==> src/rtl/sysmgr_seq_pkg.sv <==
// Shared definitions for the audio PLL power-up / recovery sequencer.
package sysmgr_seq_pkg;

  // Sequencer states (3-bit encoding, also exported on the debug state port)
  typedef enum logic [2:0] {
    PLL_RST   = 3'd0,
    WAIT_LOCK = 3'd1,
    STABLE    = 3'd2,
    RELEASE   = 3'd3,
    RUN       = 3'd4,
    FAULT     = 3'd5
  } seq_state_t;

  // Failed-attempt counter width; the counter saturates at all-ones
  localparam int RETRY_W = 3;
  localparam logic [RETRY_W-1:0] RETRY_SAT = '1;

  // Largest of four cycle parameters, used to size the shared cycle counter
  function automatic int max4(input int a, input int b, input int c, input int d);
    int m;
    m = a;
    if (b > m) m = b;
    if (c > m) m = c;
    if (d > m) m = d;
    return m;
  endfunction

endpackage

==> src/rtl/sysmgr_seq_sync_2ff.sv <==
// Generic two-flop synchroniser with synchronous reset to zero.
module sync_2ff #(
  parameter int W = 1
) (
  input  logic         clk_in,
  input  logic         rst_in,
  input  logic [W-1:0] d_in,
  output logic [W-1:0] q_out
);

  logic [W-1:0] meta_q;

  // Two register stages; the first may go metastable, the second is clean
  always_ff @(posedge clk_in) begin
    if (rst_in) begin
      meta_q <= '0;
      q_out  <= '0;
    end else begin
      meta_q <= d_in;
      q_out  <= meta_q;
    end
  end

endmodule

==> src/rtl/sysmgr_seq.sv <==
// Audio PLL power-up / recovery sequencer: pulses the PLL reset, waits for a
// stable lock (with timeout and bounded retries), releases the downstream
// resets one stage at a time, then watches lock in RUN and re-sequences on loss.
// soft_rst_req is a single-cycle pulse with no handshake; it is acted on at the
// edge where it is sampled high and overrides every other event on that edge.
module sysmgr_seq
  import sysmgr_seq_pkg::*;
#(
  parameter int PLL_RST_CYCLES = 16,
  parameter int LOCK_TIMEOUT   = 4096,
  parameter int STABLE_CYCLES  = 128,
  parameter int MAX_RETRIES    = 3,
  parameter int N_STAGES       = 3,
  parameter int STAGE_GAP      = 32,
  parameter int GLITCH_FILT    = 4
) (
  input  logic                clk_in,
  input  logic                rst_in,
  input  logic                pll_lock_in,
  input  logic                soft_rst_req,
  output logic                pll_rst_out,
  output logic [N_STAGES-1:0] rst_stage_out,
  output logic                rst_out,
  output logic                ready_out,
  output logic                fault_out,
  output logic [RETRY_W-1:0]  retry_cnt_out,
  output seq_state_t          state_out
);

  localparam int CNT_MAX = max4(PLL_RST_CYCLES, LOCK_TIMEOUT, STABLE_CYCLES, STAGE_GAP);
  localparam int CNT_W   = $clog2(CNT_MAX) + 1;
  localparam int LOW_W   = $clog2(GLITCH_FILT) + 1;

  localparam logic [CNT_W-1:0] PLL_RST_LAST = CNT_W'(PLL_RST_CYCLES - 1);
  localparam logic [CNT_W-1:0] TIMEOUT_LAST = CNT_W'(LOCK_TIMEOUT - 1);
  localparam logic [CNT_W-1:0] STABLE_LAST  = CNT_W'(STABLE_CYCLES - 1);
  localparam logic [CNT_W-1:0] GAP_LAST     = CNT_W'(STAGE_GAP - 1);
  localparam logic [LOW_W-1:0] LOW_LAST     = LOW_W'(GLITCH_FILT - 1);

  logic                lock_s;
  logic [CNT_W-1:0]    cnt;
  logic [LOW_W-1:0]    low_cnt;
  logic                in_lock_watch;
  logic                lock_lost;
  logic [N_STAGES-1:0] stage_shift;
  logic [RETRY_W-1:0]  retry_inc;
  logic                retry_exhausted;

  sync_2ff #(.W(1)) u_lock_sync (
    .clk_in (clk_in),
    .rst_in (rst_in),
    .d_in   (pll_lock_in),
    .q_out  (lock_s)
  );

  // Lock is only supervised once resets have started to come out
  assign in_lock_watch = (state_out == RELEASE) || (state_out == RUN);
  assign lock_lost     = in_lock_watch && !lock_s && (low_cnt == LOW_LAST);

  // Next stage mask: bit 0 releases first, so zeros enter from the bottom
  assign stage_shift = rst_stage_out << 1;

  assign retry_inc       = (retry_cnt_out == RETRY_SAT) ? RETRY_SAT : retry_cnt_out + RETRY_W'(1);
  assign retry_exhausted = (32'(retry_inc) > MAX_RETRIES);

  // Lock-low filter: counts consecutive low lock cycles in RELEASE/RUN
  always_ff @(posedge clk_in) begin
    if (rst_in || soft_rst_req) begin
      low_cnt <= '0;
    end else if (in_lock_watch && !lock_s && !lock_lost) begin
      low_cnt <= low_cnt + LOW_W'(1);
    end else begin
      low_cnt <= '0;
    end
  end

  // Sequencer FSM with the shared cycle counter and all registered outputs
  always_ff @(posedge clk_in) begin
    if (rst_in || soft_rst_req) begin
      state_out     <= PLL_RST;
      cnt           <= '0;
      pll_rst_out   <= 1'b1;
      rst_stage_out <= '1;
      rst_out       <= 1'b1;
      ready_out     <= 1'b0;
      fault_out     <= 1'b0;
      retry_cnt_out <= '0;
    end else begin
      case (state_out)
        PLL_RST: begin
          if (cnt == PLL_RST_LAST) begin
            state_out   <= WAIT_LOCK;
            cnt         <= '0;
            pll_rst_out <= 1'b0;
          end else begin
            cnt <= cnt + CNT_W'(1);
          end
        end

        WAIT_LOCK: begin
          if (lock_s) begin
            state_out <= STABLE;
            cnt       <= '0;
          end else if (cnt == TIMEOUT_LAST) begin
            cnt           <= '0;
            retry_cnt_out <= retry_inc;
            pll_rst_out   <= 1'b1;
            if (retry_exhausted) begin
              state_out <= FAULT;
              fault_out <= 1'b1;
            end else begin
              state_out <= PLL_RST;
            end
          end else begin
            cnt <= cnt + CNT_W'(1);
          end
        end

        STABLE: begin
          // Any low cycle restarts the lock wait without charging a retry
          if (!lock_s) begin
            state_out <= WAIT_LOCK;
            cnt       <= '0;
          end else if (cnt == STABLE_LAST) begin
            state_out <= RELEASE;
            cnt       <= '0;
          end else begin
            cnt <= cnt + CNT_W'(1);
          end
        end

        RELEASE: begin
          if (lock_lost) begin
            state_out     <= PLL_RST;
            cnt           <= '0;
            pll_rst_out   <= 1'b1;
            rst_stage_out <= '1;
            rst_out       <= 1'b1;
          end else begin
            // cnt wraps every STAGE_GAP cycles; one stage is released per wrap
            cnt <= (cnt == GAP_LAST) ? '0 : cnt + CNT_W'(1);
            if (cnt == '0) begin
              rst_stage_out <= stage_shift;
              rst_out       <= |stage_shift;
              if (stage_shift == '0) begin
                state_out     <= RUN;
                cnt           <= '0;
                ready_out     <= 1'b1;
                retry_cnt_out <= '0;
              end
            end
          end
        end

        RUN: begin
          if (lock_lost) begin
            state_out     <= PLL_RST;
            cnt           <= '0;
            pll_rst_out   <= 1'b1;
            rst_stage_out <= '1;
            rst_out       <= 1'b1;
            ready_out     <= 1'b0;
          end
        end

        FAULT: begin
          pll_rst_out   <= 1'b1;
          rst_stage_out <= '1;
          rst_out       <= 1'b1;
          ready_out     <= 1'b0;
          fault_out     <= 1'b1;
        end

        default: begin
          state_out     <= PLL_RST;
          cnt           <= '0;
          pll_rst_out   <= 1'b1;
          rst_stage_out <= '1;
          rst_out       <= 1'b1;
          ready_out     <= 1'b0;
          fault_out     <= 1'b0;
        end
      endcase
    end
  end

endmodule
==> config.mk <==
export PLATFORM = ihp-sg13g2
export DESIGN_NAME = sysmgr_seq
export DESIGN_NICKNAME = d
export VERILOG_FILES = /design/src/rtl/sysmgr_seq_pkg.sv /design/src/rtl/sysmgr_seq_sync_2ff.sv /design/src/rtl/sysmgr_seq.sv
export SDC_FILE = /design/constraint.sdc
export NUM_CORES = 1
export LEC_CHECK = 0
export BUFFER_PORTS_ARGS = -buffer_cell sg13g2_buf_4
export CORE_MARGIN = 18
export CORE_UTILIZATION = 60
export DETAILED_ROUTE_END_ITERATION = 16
export GPL_ROUTABILITY_DRIVEN = 1
export PLACE_DENSITY_LB_ADDON = 0.1
export SLEW_MARGIN = 20
export SYNTH_ARGS = -nofsm -noshare
export SYNTH_HDL_FRONTEND = slang
export SYNTH_HIERARCHICAL = 1
export SYNTH_SLANG_ARGS = --single-unit
==> constraint.sdc <==
create_clock -name clk_in -period 1.35 [get_ports clk_in]
set_input_delay 0.27 -clock clk_in [delete_from_list [all_inputs] [get_ports clk_in]]
set_output_delay 0.27 -clock clk_in [all_outputs]
set_load 0.005 [all_outputs]
==> ihp-sg13g2_excerpts/config.mk <==
# Excerpt of ihp-sg13g2/config.mk
# The design's config.mk overrides what is set with ?=.
export DONT_USE_CELLS += \
sg13g2_lgcp_1 \
sg13g2_sighold \
sg13g2_slgcp_1 \
sg13g2_dfrbp_2
export IO_PLACER_V ?= Metal2
export IO_PLACER_H ?= Metal3
export MIN_ROUTING_LAYER    ?= Metal2
export MAX_ROUTING_LAYER    ?= Metal5
==> ihp-sg13g2_excerpts/tech.lef <==
# Excerpt of ihp-sg13g2/lef/sg13g2_tech.lef
LAYER Metal2
  TYPE ROUTING ;
  DIRECTION VERTICAL ;
  PITCH 0.48 ;
  WIDTH 0.20 ;
END Metal2
LAYER Metal3
  TYPE ROUTING ;
  DIRECTION HORIZONTAL ;
  PITCH 0.42 ;
  WIDTH 0.20 ;
END Metal3
LAYER Metal4
  TYPE ROUTING ;
  DIRECTION VERTICAL ;
  PITCH 0.48 ;
  WIDTH 0.20 ;
END Metal4
LAYER Metal5
  TYPE ROUTING ;
  DIRECTION HORIZONTAL ;
  PITCH 0.42 ;
  WIDTH 0.20 ;
END Metal5
# Excerpt of ihp-sg13g2/lef/sg13g2_stdcell.lef
SITE CoreSite
  CLASS CORE ;
  SIZE 0.48 BY 3.78 ;
END CoreSite
==> ihp-sg13g2_excerpts/setRC.tcl <==
# Excerpt of ihp-sg13g2/setRC.tcl
# Resistance in kohm and capacitance in pF, per um of wire. Final timing uses extracted values instead.
set_layer_rc -layer Metal2 -resistance 2.53519E-03 -capacitance 1.69121E-04
set_layer_rc -layer Metal3 -resistance 1.54329E-03 -capacitance 1.82832E-04
set_layer_rc -layer Metal4 -resistance 6.31424E-04 -capacitance 1.66454E-04
set_layer_rc -layer Metal5 -resistance 6.84051E-04 -capacitance 8.57431E-05
set_wire_rc -signal -resistance 2.07259E-03 -capacitance 1.73072E-04
set_wire_rc -clock -resistance 2.48603E-03 -capacitance 1.44812E-04
==> ihp-sg13g2_excerpts/cells.lib <==
/* Excerpt of the cell library that the flow read, with its values unchanged. Cells: for some kinds
   of gate, the type with the most total area after synthesis of run 1. Some cells of the worst
   setup path after layout of run 1 are included. Delay tables are given for some arcs of that path.
   Of an arc's conditions, only those that set its delay on the path are kept. Everything else is
   left out. */
/* ihp-sg13g2/lib/sg13g2_stdcell_typ_1p20V_25C.lib */
library (sg13g2_stdcell_typ_1p20V_25C) {
  delay_model : table_lookup;
  capacitive_load_unit (1,pf);
  leakage_power_unit : "1pW";
  time_unit : "1ns";
  voltage_unit : "1V";
  nom_temperature : 25;
  nom_voltage : 1.2;
  operating_conditions (sg13g2_stdcell_typ_1p20V_25C) {
    process : 1;
    temperature : 25;
    voltage : 1.2;
  }
  lu_table_template (TIMING_DELAY_7x7ds1) {
    variable_1 : input_net_transition;
    variable_2 : total_output_net_capacitance;
  }
  cell (sg13g2_a21oi_1) {
    area : 9.072;
    cell_leakage_power : 114.477;
    pin (Y) {
      direction : "output";
      function : "!((A1*A2)+B1)";
      max_capacitance : 0.3;
    }
    pin (A1) {
      direction : "input";
      capacitance : 0.00301392;
    }
    pin (A2) {
      direction : "input";
      capacitance : 0.00304949;
    }
    pin (B1) {
      direction : "input";
      capacitance : 0.00287829;
    }
  }
  cell (sg13g2_a22oi_1) {
    area : 10.8486;
    pin (Y) {
      direction : "output";
      function : "!((A1*A2)+(B1*B2))";
      max_capacitance : 0.3;
      timing () {
        related_pin : "B2";
        timing_sense : negative_unate;
        timing_type : combinational;
        when : "(A1 * !A2)";
        cell_rise (TIMING_DELAY_7x7ds1) {
          index_1 ("0.0186, 0.0966, 0.174, 0.3294, 0.6408, 1.263, 2.5074");
          index_2 ("0.001, 0.0234, 0.039, 0.0648, 0.108, 0.18, 0.3");
          values ( \
            "0.0488768, 0.181292, 0.271338, 0.41983, 0.66821, 1.08206, 1.77091", \
            "0.0767183, 0.216653, 0.307048, 0.455959, 0.704842, 1.11851, 1.80894", \
            "0.0944001, 0.250369, 0.341671, 0.49049, 0.739276, 1.15394, 1.84245", \
            "0.118289, 0.310258, 0.410019, 0.563008, 0.81227, 1.22599, 1.91567", \
            "0.150558, 0.4019, 0.523683, 0.69707, 0.958837, 1.37604, 2.06512", \
            "0.191179, 0.527392, 0.684325, 0.902302, 1.20882, 1.66016, 2.35871", \
            "0.240286, 0.68933, 0.902984, 1.18863, 1.58235, 2.12844, 2.91052" \
          );
        }
      }
    }
    pin (A1) {
      direction : "input";
      capacitance : 0.00310361;
    }
    pin (A2) {
      direction : "input";
      capacitance : 0.00309569;
    }
    pin (B1) {
      direction : "input";
      capacitance : 0.00303787;
    }
    pin (B2) {
      direction : "input";
      capacitance : 0.00301539;
    }
  }
  cell (sg13g2_dfrbpq_1) {
    area : 48.9888;
    cell_leakage_power : 510.516;
    pin (Q) {
      direction : "output";
      function : "IQ";
      max_capacitance : 0.3;
    }
    pin (CLK) {
      direction : "input";
      capacitance : 0.00276968;
    }
    pin (D) {
      direction : "input";
      capacitance : 0.00141962;
    }
    pin (RESET_B) {
      direction : "input";
      capacitance : 0.00508666;
    }
    ff (IQ,IQN) {
      clear : "RESET_B'";
      clocked_on : "CLK";
      next_state : "D";
    }
  }
  cell (sg13g2_nand3b_1) {
    area : 12.7008;
    pin (Y) {
      direction : "output";
      function : "!(!A_N*B*C)";
      max_capacitance : 0.3;
      timing () {
        related_pin : "C";
        timing_sense : negative_unate;
        timing_type : combinational;
        cell_fall (TIMING_DELAY_7x7ds1) {
          index_1 ("0.0186, 0.0966, 0.174, 0.3294, 0.6408, 1.263, 2.5074");
          index_2 ("0.001, 0.0234, 0.039, 0.0648, 0.108, 0.18, 0.3");
          values ( \
            "0.0602347, 0.196311, 0.289526, 0.443685, 0.701302, 1.13078, 1.84671", \
            "0.0852217, 0.226951, 0.320666, 0.475036, 0.733121, 1.16292, 1.87931", \
            "0.10193, 0.253028, 0.347963, 0.502714, 0.761096, 1.19073, 1.90678", \
            "0.125252, 0.297875, 0.3982, 0.556315, 0.81563, 1.24579, 1.96327", \
            "0.156048, 0.372453, 0.48493, 0.655241, 0.923731, 1.35708, 2.07363", \
            "0.194118, 0.488339, 0.623842, 0.820704, 1.115, 1.57035, 2.29791", \
            "0.252543, 0.653643, 0.835225, 1.07949, 1.42691, 1.93549, 2.71271" \
          );
        }
      }
    }
    pin (A_N) {
      direction : "input";
      capacitance : 0.00222256;
    }
    pin (B) {
      direction : "input";
      capacitance : 0.00297309;
    }
    pin (C) {
      direction : "input";
      capacitance : 0.00298984;
    }
  }
  cell (sg13g2_nor2_1) {
    area : 7.2576;
    cell_leakage_power : 82.9235;
    pin (Y) {
      direction : "output";
      function : "!(A+B)";
      max_capacitance : 0.3;
    }
    pin (A) {
      direction : "input";
      capacitance : 0.00304068;
    }
    pin (B) {
      direction : "input";
      capacitance : 0.00291906;
    }
  }
  cell (sg13g2_o21ai_1) {
    area : 9.072;
    cell_leakage_power : 126.64;
    pin (Y) {
      direction : "output";
      function : "!((A1+A2)*B1)";
      max_capacitance : 0.3;
    }
    pin (A1) {
      direction : "input";
      capacitance : 0.00337155;
    }
    pin (A2) {
      direction : "input";
      capacitance : 0.0033406;
    }
    pin (B1) {
      direction : "input";
      capacitance : 0.00320963;
    }
  }
  cell (sg13g2_or4_1) {
    area : 14.5152;
    pin (X) {
      direction : "output";
      function : "(A+B+C+D)";
      max_capacitance : 0.3;
      timing () {
        related_pin : "C";
        timing_sense : positive_unate;
        timing_type : combinational;
        cell_fall (TIMING_DELAY_7x7ds1) {
          index_1 ("0.0186, 0.0966, 0.174, 0.3294, 0.6408, 1.263, 2.5074");
          index_2 ("0.001, 0.0234, 0.039, 0.0648, 0.108, 0.18, 0.3");
          values ( \
            "0.166238, 0.252877, 0.294672, 0.356589, 0.454799, 0.615515, 0.882243", \
            "0.191865, 0.279143, 0.320768, 0.382448, 0.481033, 0.642073, 0.908289", \
            "0.213231, 0.301363, 0.343039, 0.405562, 0.50387, 0.664672, 0.931329", \
            "0.247228, 0.338341, 0.380683, 0.443769, 0.542969, 0.704174, 0.971078", \
            "0.297217, 0.393971, 0.437515, 0.501449, 0.600507, 0.762731, 1.03029", \
            "0.365647, 0.474943, 0.520786, 0.586176, 0.686071, 0.84759, 1.11574", \
            "0.463388, 0.592386, 0.643482, 0.712625, 0.816076, 0.978397, 1.24595" \
          );
        }
      }
    }
    pin (A) {
      direction : "input";
      capacitance : 0.00258785;
    }
    pin (B) {
      direction : "input";
      capacitance : 0.00249715;
    }
    pin (C) {
      direction : "input";
      capacitance : 0.00246439;
    }
    pin (D) {
      direction : "input";
      capacitance : 0.00238229;
    }
  }
}
### Word-level counts from Yosys, hierarchy flattened

Index checks and enable logic that the tools add are counted.

| operators by class | value |
|---|---|
| $add $sub $neg | 3 |
| order comparisons | 1 |
| equal/unequal tests | 24 |
| multiplexer cells | 50 |
| bitwise gates (word level) | 5 |
| reduce and logical (&&, ||, !) cells | 23 |

Operators by type and width:

| kind | number |
|---|---|
| $mux W13 | 10 |
| $pmux W13 S6 | 1 |
| $mux W3 | 19 |
| $pmux W3 S6 | 1 |
| $add A13 B1 Y13 const B | 1 |
| $eq A13 B12 Y1 const B | 1 |
| $eq A13 B4 Y1 const B | 1 |
| $eq A13 B5 Y1 const B | 1 |
| $eq A13 B7 Y1 const B | 1 |
| $logic_not A13 Y1 | 1 |
| $mux W1 | 13 |
| $ne A2 B2 Y1 const B | 6 |
| $reduce_and A5 Y1 | 2 |
| $eq A3 B2 Y1 const B | 3 |
| $eq A3 B3 Y1 const B | 3 |
| $ne A3 B2 Y1 const B | 3 |
| $pmux W1 S3 | 3 |
| $pmux W3 S3 | 1 |
| $reduce_and A7 Y1 | 1 |
| $add A3 B1 Y3 const B | 2 |
| $logic_not A3 Y1 | 2 |
| $ne A2 B1 Y1 const B | 3 |
| $pmux W3 S2 | 1 |
| $reduce_and A6 Y1 | 1 |
| other kinds (15) | 25 |

| storage, ports and cells | value |
|---|---|
| flip-flop bits (word level) | 31 |
| bits of input ports | 4 |
| output and inout port bits | 13 |
| word-level logic and storage cells | 117 |

### Depth between registers and ports, before layout

Gate-level depths: netlist of run 1.

| depth | value |
|---|---|
| depth in word-level cells | 8 |
| depth in mapped cells | 7 |
| gate-level depth less buffers | 5 |

### Modules after synthesis

The synthesis of run 1 kept the hierarchy.

By module, submodules not included:

| module | times used | cells an instance | area each (µm²) | sequential area each (µm²) |
|---|---|---|---|---|
| sysmgr_seq | 1 | 240 | 3494.4 | 1420.7 |
| sync_2ff | 1 | 5 | 123.4 | 98.0 |

### Worst setup path after synthesis of run 1

Ideal clock, no wire load.

| timing path | value |
|---|---|
| path type | register to register |
| from | reg cnt[6] |
| to | reg pll_rst_out |
| setup time | 0.122 ns |
| arrival | 1.064 ns |
| required time | 1.228 ns |
| path slack | 0.164 ns |
| cell stages (with the launch flop) | 6 |
| path buffers | 0 |
| period minus slack after synthesis | 1.186 ns |
| path through | dfrbpq_1 -> nand3_1 -> nor4_2 -> a21oi_1 -> nor4_1 -> mux2_1 |

| between the ends | value |
|---|---|
| cells in the longest elaborated chain, start to end | 3 |
| elaborated cells between the ends (all ways) | 5 |
| those cells by class | eq/ne: 4; reduce/logical: 1 |

Ends and longest elaborated chain:

| element | line | source |
|---|---|---|
| start, declared | sysmgr_seq.sv:41 | `logic [CNT_W-1:0] cnt;` |
| start signal, assigned | sysmgr_seq.sv:96 | `cnt <= cnt + CNT_W'(1);` |
| start signal, assigned | sysmgr_seq.sv:115 | `cnt <= cnt + CNT_W'(1);` |
| start signal, assigned | sysmgr_seq.sv:128 | `cnt <= cnt + CNT_W'(1);` |
| $eq A13 B12 Y1 or $eq A13 B4 Y1 (tied branches) | sysmgr_seq.sv:104, sysmgr_seq.sv:91 |  |
| $ne A2 B2 Y1 (no source line) | -- |  |
| $reduce_and A5 Y1 (no source line) (*) | -- |  |
| end signal, assigned | sysmgr_seq.sv:94 | `pll_rst_out <= 1'b0;` |
| end signal, assigned | sysmgr_seq.sv:107 | `pll_rst_out <= 1'b1;` |
| end signal, assigned | sysmgr_seq.sv:136 | `pll_rst_out <= 1'b1;` |
| end, declared | sysmgr_seq.sv:21 | `output logic pll_rst_out,` |

Every way passes the cells marked *; elsewhere a longest branch is shown, timed or not.
A chain may end at the register's enable or synchronous reset.

### Worst setup path in the final report of run 1

| timing path | value |
|---|---|
| from | reg cnt[7] |
| to | reg state_out[0] |

| between the ends | value |
|---|---|
| cells in the longest elaborated chain, start to end | 3 |
| elaborated cells between the ends (all ways) | 9 |
| those cells by class | eq/ne: 7; reduce/logical: 2 |

Ends and longest elaborated chain:

| element | line | source |
|---|---|---|
| $eq A13 B7 Y1, or another cell as far along | sysmgr_seq.sv:124 | `end else if (cnt == STABLE_LAST) begin` |
| $ne A3 B3 Y1 (no source line), or another cell as far along | -- |  |
| $reduce_and A7 Y1 (no source line) (*) | -- |  |
| end signal, assigned | sysmgr_seq.sv:122 | `state_out <= WAIT_LOCK;` |
| end signal, assigned | sysmgr_seq.sv:125 | `state_out <= RELEASE;` |
| end signal, assigned | sysmgr_seq.sv:134 | `state_out <= PLL_RST;` |
| end, declared | sysmgr_seq.sv:27 | `output seq_state_t state_out` |

Marked as above.

### The excerpt's cells in the synthesized netlist of run 1

Cells by type:

| cell type | number | total area (µm²) |
|---|---|---|
| dfrbpq_1 | 31 | 1518.7 |
| o21ai_1 | 24 | 217.7 |
| a21oi_1 | 21 | 190.5 |
| nor2_1 | 23 | 166.9 |
| nand3b_1 | 5 | 63.5 |
| or4_1 | 4 | 58.1 |
| a22oi_1 | 4 | 43.4 |
| other types (26) | 133 | 1359.0 |
| all cells | 245 | 3617.8 |

### Worst setup path after layout of run 1, arc by arc

Extracted parasitics: loads include the wires, and delays are computed at the effective capacitance, not at the whole load.

| start of the path | value |
|---|---|
| path type | register to register |
| launch clock arrival | 0.2234 ns |

Arc by arc:

| cell type | arc | edge in and out | input wire delay (ns) | input transition (ns) | fanout | load capacitance (pF) | cell delay (ns) | arrival at the output (ns) |
|---|---|---|---|---|---|---|---|---|
| dfrbpq_1 | CLK->Q | rise->rise | 0.0000 | 0.0377 | 2 | 0.0108 | 0.1939 | 0.4173 |
| buf_2 | A->X | rise->rise | 0.0000 | 0.0529 | 5 | 0.0210 | 0.1033 | 0.5206 |
| nand3_1 | B->Y | rise->fall | 0.0003 | 0.0534 | 2 | 0.0107 | 0.1254 | 0.6463 |
| buf_1 | A->X | fall->fall | 0.0001 | 0.1136 | 1 | 0.0055 | 0.1012 | 0.7476 |
| or4_1 | C->X | fall->fall | 0.0001 | 0.0294 | 1 | 0.0079 | 0.1964 | 0.9441 |
| a22oi_1 | B2->Y | fall->rise | 0.0001 | 0.0570 | 1 | 0.0050 | 0.0868 | 1.0310 |
| nand3b_1 | C->Y | rise->fall | 0.0000 | 0.0855 | 3 | 0.0186 | 0.1924 | 1.2234 |
| mux2_1 | S->X | fall->rise | 0.0002 | 0.1782 | 1 | 0.0024 | 0.1748 | 1.3984 |

| end of the path | value |
|---|---|
| arrival | 1.3984 ns |
| required time | 1.4591 ns |
| path slack | 0.0607 ns |

==> impl_results.md, run 1 <==
- Final Hold Fails: 0
- Die area: 12900 um2
- Die span in y: 114 um
- Leak: 0.105 uW
- Syn avg cell area: around 15 um2
- Min-delay worst type: input port to register
- Most common cell after layout, fill and taps aside: buf_1
- Grt total ovfl: 0
- H-tree levels: 3
- Power share of the clock group: about a quarter
- Share of post-route cells with drive strength above 1: 14.2%
- DR vias: 2046
- Crit-path max FO: 5
- Via-to-Cell Ratio: 6.05
- Worst R2R Start: cnt[7]$_SDFFE_PP0P_
- Detailed Routing Iterations Pass 1: 4
- Max Cap Violations: 0
- Num rows: 20
- Antenna violations before repair: 0
- Gr usage total: 8.28%
- Slowest CP cell: or4_1
- Int Power: 1490 uW
- Min-delay src: rst_in
- Drt drc: 0
- R2R depth: 7
- N_taps: 0
- Peak supply drop: 2.33 mV
- First-pass GRT wire length: between 10000 and 15000 um
- Total chip power: 1740 uW
- Fin Clk Skew: about 5.0 ps
- Cells after Synth: approximately 250
- Clock latency on the worst-skew pair: 220 ps
- Ports: 17
- Area of the core: 5840 um2
- Startpoint Class: register
- Iter 0 DRT Violations: 240
- N_diodes: 0
- Yosys cell types: 33
- Flop2flop setup slack: 60 ps
- Final clock period utilization by the worst path: 95.5%
- YS warnings: 4
- Register share of total power: around 71%
- Most frequent cells in the layout: 41 x buf_1, 31 x tiehi, 27 x dfrbpq_1
- Routed wire per std cell: 21.2 um
- Final non-filler cell total: 338
- CP bufs+invs: 2
- Max Slew Vio Count: 0
- Setup violators final: 0
- Die width: 114 um
- Dpl cells: between 300 and 400
- Fillers: 264
- Sw frac: 14.3%
- Routability-driven placement congestion ratio: around 0.47
- Synthesis-stage register bit count: 31
- Crit Path Class: register to register
- Worst-path clk slew: approximately 40 ps
- TritonCTS clock tree: done
- Initial core utilization: 61.9%
- Hold EP: u_lock_sync/meta_q$_SDFF_PP0_
- Root Driver: buf_4
- Rel. slew slack: 90.4%
- CP top delay family: simple AND/OR/NAND/NOR gates
- Total CTS buffers: 9
- Post-Syn Area: 3620 um2
- Top Metal Used: Metal5
- CP endpoint kind: register
- IO buf count: 16
- Crit-path cells: buf_2, nand3_1, buf_1, or4_1, a22oi_1, nand3b_1, mux2_1
- Min Clock Period, post-route: 1290 ps
- CP required: 1460 ps
- Wl on Metal2: 3560 um
- Number of global-route vias before repair: 2006
- Switching Power: 248 uW
- Largest net degree at the start of global routing: 9
- Max-fanout violation count: 0
- DRT Wirelength: about 7200 um
- Fin nets: roughly 340
- Status: complete, no violations
- Worst EP arrival: 1400 ps
- WHS Path Cells: 2
- Worst Tran Pin Value: approximately 240 ps
- Fmax: between 700 and 800 MHz
- Logic gate share of total power: roughly 3.1%
- Worst stage delay on the critical path: 200 ps
- WL Metal4: 420 um
- PD cells: between 300 and 400 nW/um2
- Metal3 wire len: 3170 um
- Reg2reg end: state_out[0]$_SDFFE_PP0P_
- Cts hold-fix bufs: 0
- Routed Antenna Nets: 0
- Synth-to-Final Area Change: 24.5%
- HPWL Detailed: 5380 um
- Seq/Total Area, Yosys: 42.0%
- Clk buf depth: 2
- Clock sinks: 31
-- power groups by stage --
stage | clock network [uW] | registers [uW] | logic (uW)
after global routing | 511 | 1230 | 60.9
final | 455 | 1230 | 54.1
after global placement | 0 | 1240 | 49.4
after CTS | 471 | 1230 | 51.0
after floorplan | 0 | 1240 | 32.7
after detailed placement | 0 | 1240 | 50.0
-- synth_stat cells, drive strengths merged --
library cell	count	area (um2)
a21o	7	88.9
a21oi	21	191
a221oi	7	102
a22oi	4	43.4
and2	6	54.4
and3	2	25.4
and4	2	29.0
buf	11	120
dfrbpq	31	1520
inv	17	92.5
mux2	5	90.7
nand2	18	131
nand2b	2	18.1
nand3	9	81.6
nand3b	5	63.5
nand4	5	54.4
nor2	23	167
nor2b	6	54.4
nor3	12	123
nor4	6	87.1
o21ai	24	218
or2	6	54.4
or3	5	65.3
or4	4	58.1
tiehi	2	14.5
xnor2	4	58.1
xor2	1	14.5
-- cells by family (layout without fill, tap and decap cells) --
logic type                Yosys count  in the layout  share of synthesized area (%)
AOI/OAI and AO/OA                  63             63                           17.7
buffers and inverters              28             92                           5.87
muxes                               5              5                           2.51
and+or+nand+nor                   111            111                           29.5
other                               2             31                          0.401
DFF                                31             31                           42.0
xor gates and xnor gates            5              5                           2.01
-- routing by layer --
metal,global-route usage (%),vias up
Metal1,-,1053
Metal2,20.9,904
Metal3,13.1,85
Metal4,0,4
Metal5,0,-
-- layout make-up --
class	count	area, um2	share of cell area [%]
multi-input combinational	184	1910	42.3
sequential	31	1530	33.9
timing repair buffer	65	617	13.7
tie	31	225	5.00
clock buffer	9	131	2.90
inverter	17	92.5	2.05
clock inverter	1	5.44	0.121
-- timing repair --
action                                  CTS  global route
endpoints found under the setup margin    1            17
gates resized for setup                   1            13
pin swaps                                 0            11
gates cloned                              0             0
setup buffers                             0             9
-- worst max path at each step --
stage	depth (start not counted)	endpoint	slack [ps]	start
after CTS	6	pll_rst_out$_SDFFE_PP1P_	6	cnt[1]$_SDFFE_PP0P_
after global routing	7	fault_out$_SDFFE_PP0P_	-2	cnt[7]$_SDFFE_PP0P_
after global placement	6	pll_rst_out$_SDFFE_PP1P_	50	cnt[3]$_SDFFE_PP0P_
final	7	state_out[0]$_SDFFE_PP0P_	60	cnt[7]$_SDFFE_PP0P_
after floorplan	5	pll_rst_out$_SDFFE_PP1P_	160	cnt[6]$_SDFFE_PP0P_
after detailed placement	6	pll_rst_out$_SDFFE_PP1P_	20	cnt[1]$_SDFFE_PP0P_
-- state kept, by name (all words and copies together), names as in the netlist --
name	flops
rst_stage_out	3
fault_out	1
retry_cnt_out	3
u_lock_sync/q_out	1
low_cnt	3
u_lock_sync/meta_q	1
state_out	3
rst_out	1
ready_out	1
cnt	13
pll_rst_out	1
-- worst register-to-register path: stages, from the launching register on --
cell and delay [ps]:
dfrbpq_1 190, buf_2 100, nand3_1 130, buf_1 100, or4_1 200, a22oi_1 90, nand3b_1 190, mux2_1 170
-- per-stage QoR --
| stage | setup TNS [ps] | instance area, um2 | util [%] | worst slack, ps | hold WS (ps) |
|---|---|---|---|---|---|
| 2_1_floorplan | 0 | 3830 | - | 164 | 243 |
| 3_3_place_gp | 0 | 4250 | 72.8 | 51.0 | 251 |
| 3_5_place_dp | 0 | 4250 | 72.8 | 18.2 | 267 |
| 4_1_cts | 0 | 4390 | 75.2 | 5.56 | 172 |
| 5_1_grt | -3.48 | 4500 | 77.1 | -2.34 | 159 |
| 6_report | 0 | 4500 | 77.1 | 60.7 | 180 |
Power figures use the tool's default switching activity.
==> run 2: changes to the inputs <==
--- a/config.mk
+++ b/config.mk
@@ -5,9 +5,10 @@
 export SDC_FILE = /design/constraint.sdc
 export NUM_CORES = 1
 export LEC_CHECK = 0
+export ABC_AREA = 1
 export BUFFER_PORTS_ARGS = -buffer_cell sg13g2_buf_4
 export CORE_MARGIN = 18
-export CORE_UTILIZATION = 60
+export CORE_UTILIZATION = 59
 export DETAILED_ROUTE_END_ITERATION = 16
 export GPL_ROUTABILITY_DRIVEN = 1
 export PLACE_DENSITY_LB_ADDON = 0.1
==> run 2 against run 1 <==
The run now ends with setup timing unresolved. First-iteration DRC count is 59% lower. Critical path type unchanged. Wire length is 6.8% lower. Fmax is 10% lower. Clock skew is 1.5 ps higher. Critical endpoint is now state_out[2]$_SDFFE_PP0P_. Flip-flop and latch count stayed put. Design area is 0.28% lower. Power is 0.52% lower.
==> impl_results.md, run 2 <==
- Status: finished, violations left (was complete, no violations)
- Failing checks: setup timing
- Leak: 0.0853 uW (was 0.105 uW)
- Detailed Routing Iterations Pass 1: 4 (unchanged)
- Fin Clk Skew: 6.50 ps (was 4.96 ps)
- Total CTS buffers: 9 (unchanged)
- Max-fanout violation count: 0 (unchanged)
- Initial core utilization: 62.8% (was 61.9%)
- Worst Tran Pin Value: 198 ps (was 240 ps)
- N_taps: 0 (unchanged)
- Max Slew Vio Count: 0 (unchanged)
- WHS Path Cells: 2 (unchanged)
- Routed wire per std cell: 18.4 um (was 21.2 um)
- Hold EP: u_lock_sync/meta_q$_SDFF_PP0_ (unchanged)
- CP bufs+invs: 2 (unchanged)
- Drt drc: 0 (unchanged)
- Clock sinks: 31 (unchanged)
- Final Hold Fails: 0 (unchanged)
- Min-delay worst type: input port to register (unchanged)
- Crit-path cells: inv_4, nand2_2, nand2_2, nand3_1, buf_1, nand2_2, nand3_1, nor2_2, nand3_1, nand2_1, nor2b_2 (was buf_2, nand3_1, buf_1, or4_1, a22oi_1, nand3b_1, mux2_1)
- Layout Utilization: 83.0% (was 77.1%)
- Setup violators final: 3 (was 0)
- CP required: 1450 ps (was 1460 ps)
- Worst slack at placement: -16.9 ps (was 18.2 ps)
- Min-delay src: rst_in (unchanged)
- Die width: 112 um (was 114 um)
- Rel. slew slack: 92.1% (was 90.4%)
- HPWL Detailed: 4650 um (was 5380 um)
- Iter 0 DRT Violations: 98 (was 240)
- Num rows: 19 (was 20)
- TritonCTS clock tree: done (unchanged)
- RSZ-0062 raised after global routing: yes
- Slowest CP cell: dfrbpq_2 (was or4_1)
- Startpoint Class: register (unchanged)
- IO buf count: 16 (unchanged)
- Gr usage total: 7.05% (was 8.28%)
- Post-Syn Area: 3400 um2 (was 3620 um2)
- Dpl cells: 323 (was 319)
- Area leader, netlist: dfrbpq_1 (unchanged)
- Most frequent cells in the layout: 46 x buf_1, 44 x nand2_1, 36 x nor2_1 (was 41 x buf_1, 31 x tiehi, 27 x dfrbpq_1)
- Worst EP arrival: 1540 ps (was 1400 ps)
- Crit Path Class: register to register (unchanged)
- Routed Antenna Nets: 0 (unchanged)
- Root Driver: buf_4 (unchanged)
- Clk buf depth: 2 (unchanged)
- CP endpoint kind: register (unchanged)
- Min Clock Period, post-route: 1440 ps (was 1290 ps)
- Share of post-route cells with drive strength above 1: 22.9% (was 14.2%)
- Synthesis-stage register bit count: 31 (unchanged)
- Fillers: 221 (was 264)
- YS warnings: 4 (unchanged)
- Top FF cell, synth: dfrbpq_1 (unchanged)
- Number of global-route vias before repair: 1756 (was 2006)
- Yosys cell types: 27 (was 33)
- Flop2flop setup slack: -90 ps (was 60 ps)
- Top reg by flops: cnt (unchanged)
- Max Cap Violations: 0 (unchanged)
- Ports: 17 (unchanged)
- Top post-synthesis cells by count: 47 x nand2_1, 38 x nor2_1, 31 x dfrbpq_1 (was 31 x dfrbpq_1, 24 x o21ai_1, 23 x nor2_1)
- Post-layout instance area: 4490 um2 (was 4500 um2)
- H-tree levels: 3 (unchanged)
- PD cells: 385 nW/um2 (was 386 nW/um2)
- Main area contributors after synthesis: dfrbpq_1 45%, nand2_1 10%, nor2_1 8.1% (was dfrbpq_1 42%, o21ai_1 6.0%, a21oi_1 5.3%)
- Cells after Synth: 255 (was 245)
- Fin nets: 368 (was 343)
- Worst R2R Start: state_out[0]$_SDFFE_PP0P_ (was cnt[7]$_SDFFE_PP0P_)
- PnR worst setup slack: -85.7 ps (was 60.7 ps)
- Synth-to-Final Area Change: 32.2% (was 24.5%)
- Final clock period utilization by the worst path: 106% (was 95.5%)
- Grt total ovfl: 0 (unchanged)
- Most common cell after layout, fill and taps aside: buf_1 (unchanged)
- Die area: 12500 um2 (was 12900 um2)
- Area of the core: 5410 um2 (was 5840 um2)
- Share of the synthesized area in the top cell type: 44.7% (was 42.0%)
- Cell with the most instances after synthesis: nand2_1 (was dfrbpq_1)
- Largest net degree at the start of global routing: 9 (unchanged)
- Max FFs per register: 13 (unchanged)
- DRT Wirelength: 6680 um (was 7170 um)
- N_diodes: 0 (unchanged)
- Crit-path max FO: 6 (was 5)
- Worst-path clk slew: 40 ps (about the same)
- Antenna violations before repair: 0 (unchanged)
- Die span in y: 112 um (was 114 um)
- Fmax: 697 MHz (was 776 MHz)
- Syn avg cell area: 13.3 um2 (was 14.8 um2)
- Peak supply drop: 4.14 mV (was 2.33 mV)
- DR vias: 1980 (was 2046)
- First-pass GRT wire length: 9840 um (was 11600 um)
- Clock latency on the worst-skew pair: 220 ps (about the same)
- Worst stage delay on the critical path: 220 ps (was 200 ps)
- Post-place instance area: 4010 um2 (was 4250 um2)
- CP top delay family: simple AND/OR/NAND/NOR gates (unchanged)
- Via-to-Cell Ratio: 5.45 (was 6.05)
- Reg2reg end: state_out[2]$_SDFFE_PP0P_ (was state_out[0]$_SDFFE_PP0P_)
- Routability-driven placement congestion ratio: 0.473 (was 0.466)
- Seq/Total Area, Yosys: 44.7% (was 42.0%)
- R2R depth: 11 (was 7)
- Final non-filler cell total: 363 (was 338)
- Setup_tns: -206 ps (was 0 ps)
run 2: cell count changes after synthesis, moves of 10 or more:
| cell | previous run | this run |
|---|---|---|
| o21ai_1 | 24 | 6 |
| nor2_1 | 23 | 38 |
| nand3_1 | 9 | 23 |
| nand2_1 | 18 | 47 |
| nand2_2 | 0 | 10 |
run 2: cell families (layout without fill, tap and decap cells):
kind of cell    after synthesis  in the layout  synth area share [%]
other cells                   2             31                 0.427
flops                        31             31                  44.7
xor+xnor                      1              1                 0.427
buf+inv                      33            112                  6.30
compound gates               24             24                  6.84
simple gates                164            164                  41.3
run 2: final cells by class:
cell class,count,area [um2],area share (%)
Multi-Input combinational cell,189,1710,38.1
Sequential cell,31,1520,33.9
Timing Repair Buffer,71,682,15.2
Tie cell,31,225,5.01
Inverter,31,210,4.69
Clock buffer,9,131,2.91
Clock inverter,1,5.44,0.121
run 2: how the worst max path moves through the flow:
| stage | startpoint | to | depth (start not counted) |
|---|---|---|---|
| floorplan | state_out[2]$_SDFFE_PP0P_ | cnt[6]$_SDFFE_PP0P_ | 9 |
| global placement | state_out[2]$_SDFFE_PP0P_ | state_out[0]$_SDFFE_PP0P_ | 10 |
| detailed placement | state_out[2]$_SDFFE_PP0P_ | state_out[0]$_SDFFE_PP0P_ | 10 |
| CTS | state_out[2]$_SDFFE_PP0P_ | state_out[0]$_SDFFE_PP0P_ | 11 |
| global route | state_out[0]$_SDFFE_PP0P_ | state_out[0]$_SDFFE_PP0P_ | 12 |
| finish | state_out[0]$_SDFFE_PP0P_ | state_out[2]$_SDFFE_PP0P_ | 11 |
run 2: power breakdown:
part	total, uW	switching [uW]	internal (uW)
sequential	1230	2.94	1230
combinational	48.3	31.1	17.1
clock	453	208	245
run 2: timing repair:
action,4_1_cts,5_1_grt
pin swaps,1,20
setup endpoints to repair,15,22
setup buffers,0,30
gates resized for setup,3,26
hold buffers,0,0
run 2: layer usage:
layer	routed length (um)	global-route usage, %	share of wire, %	up-vias
Metal2	3450	18.8	52	857
Metal4	572	0	8.6	2
Metal5	0	0	0	-
Metal1	-	-	-	1031
Metal3	2660	10.5	40	90
run 2: worst reg2reg max path, delay by kind of cell (launching register included):
kind	cells	stage delay, ps
AND/OR/NAND/NOR	9	930
flip-flops	1	220
buffers and inverters	2	180
run 2: through the flow:
step | total power, uW | hold slack [ps]
floorplan | 1270 | 240
global placement | 1280 | 242
detailed placement | 1280 | 252
CTS | 1740 | 180
global route | 1790 | 171
finish | 1730 | 186
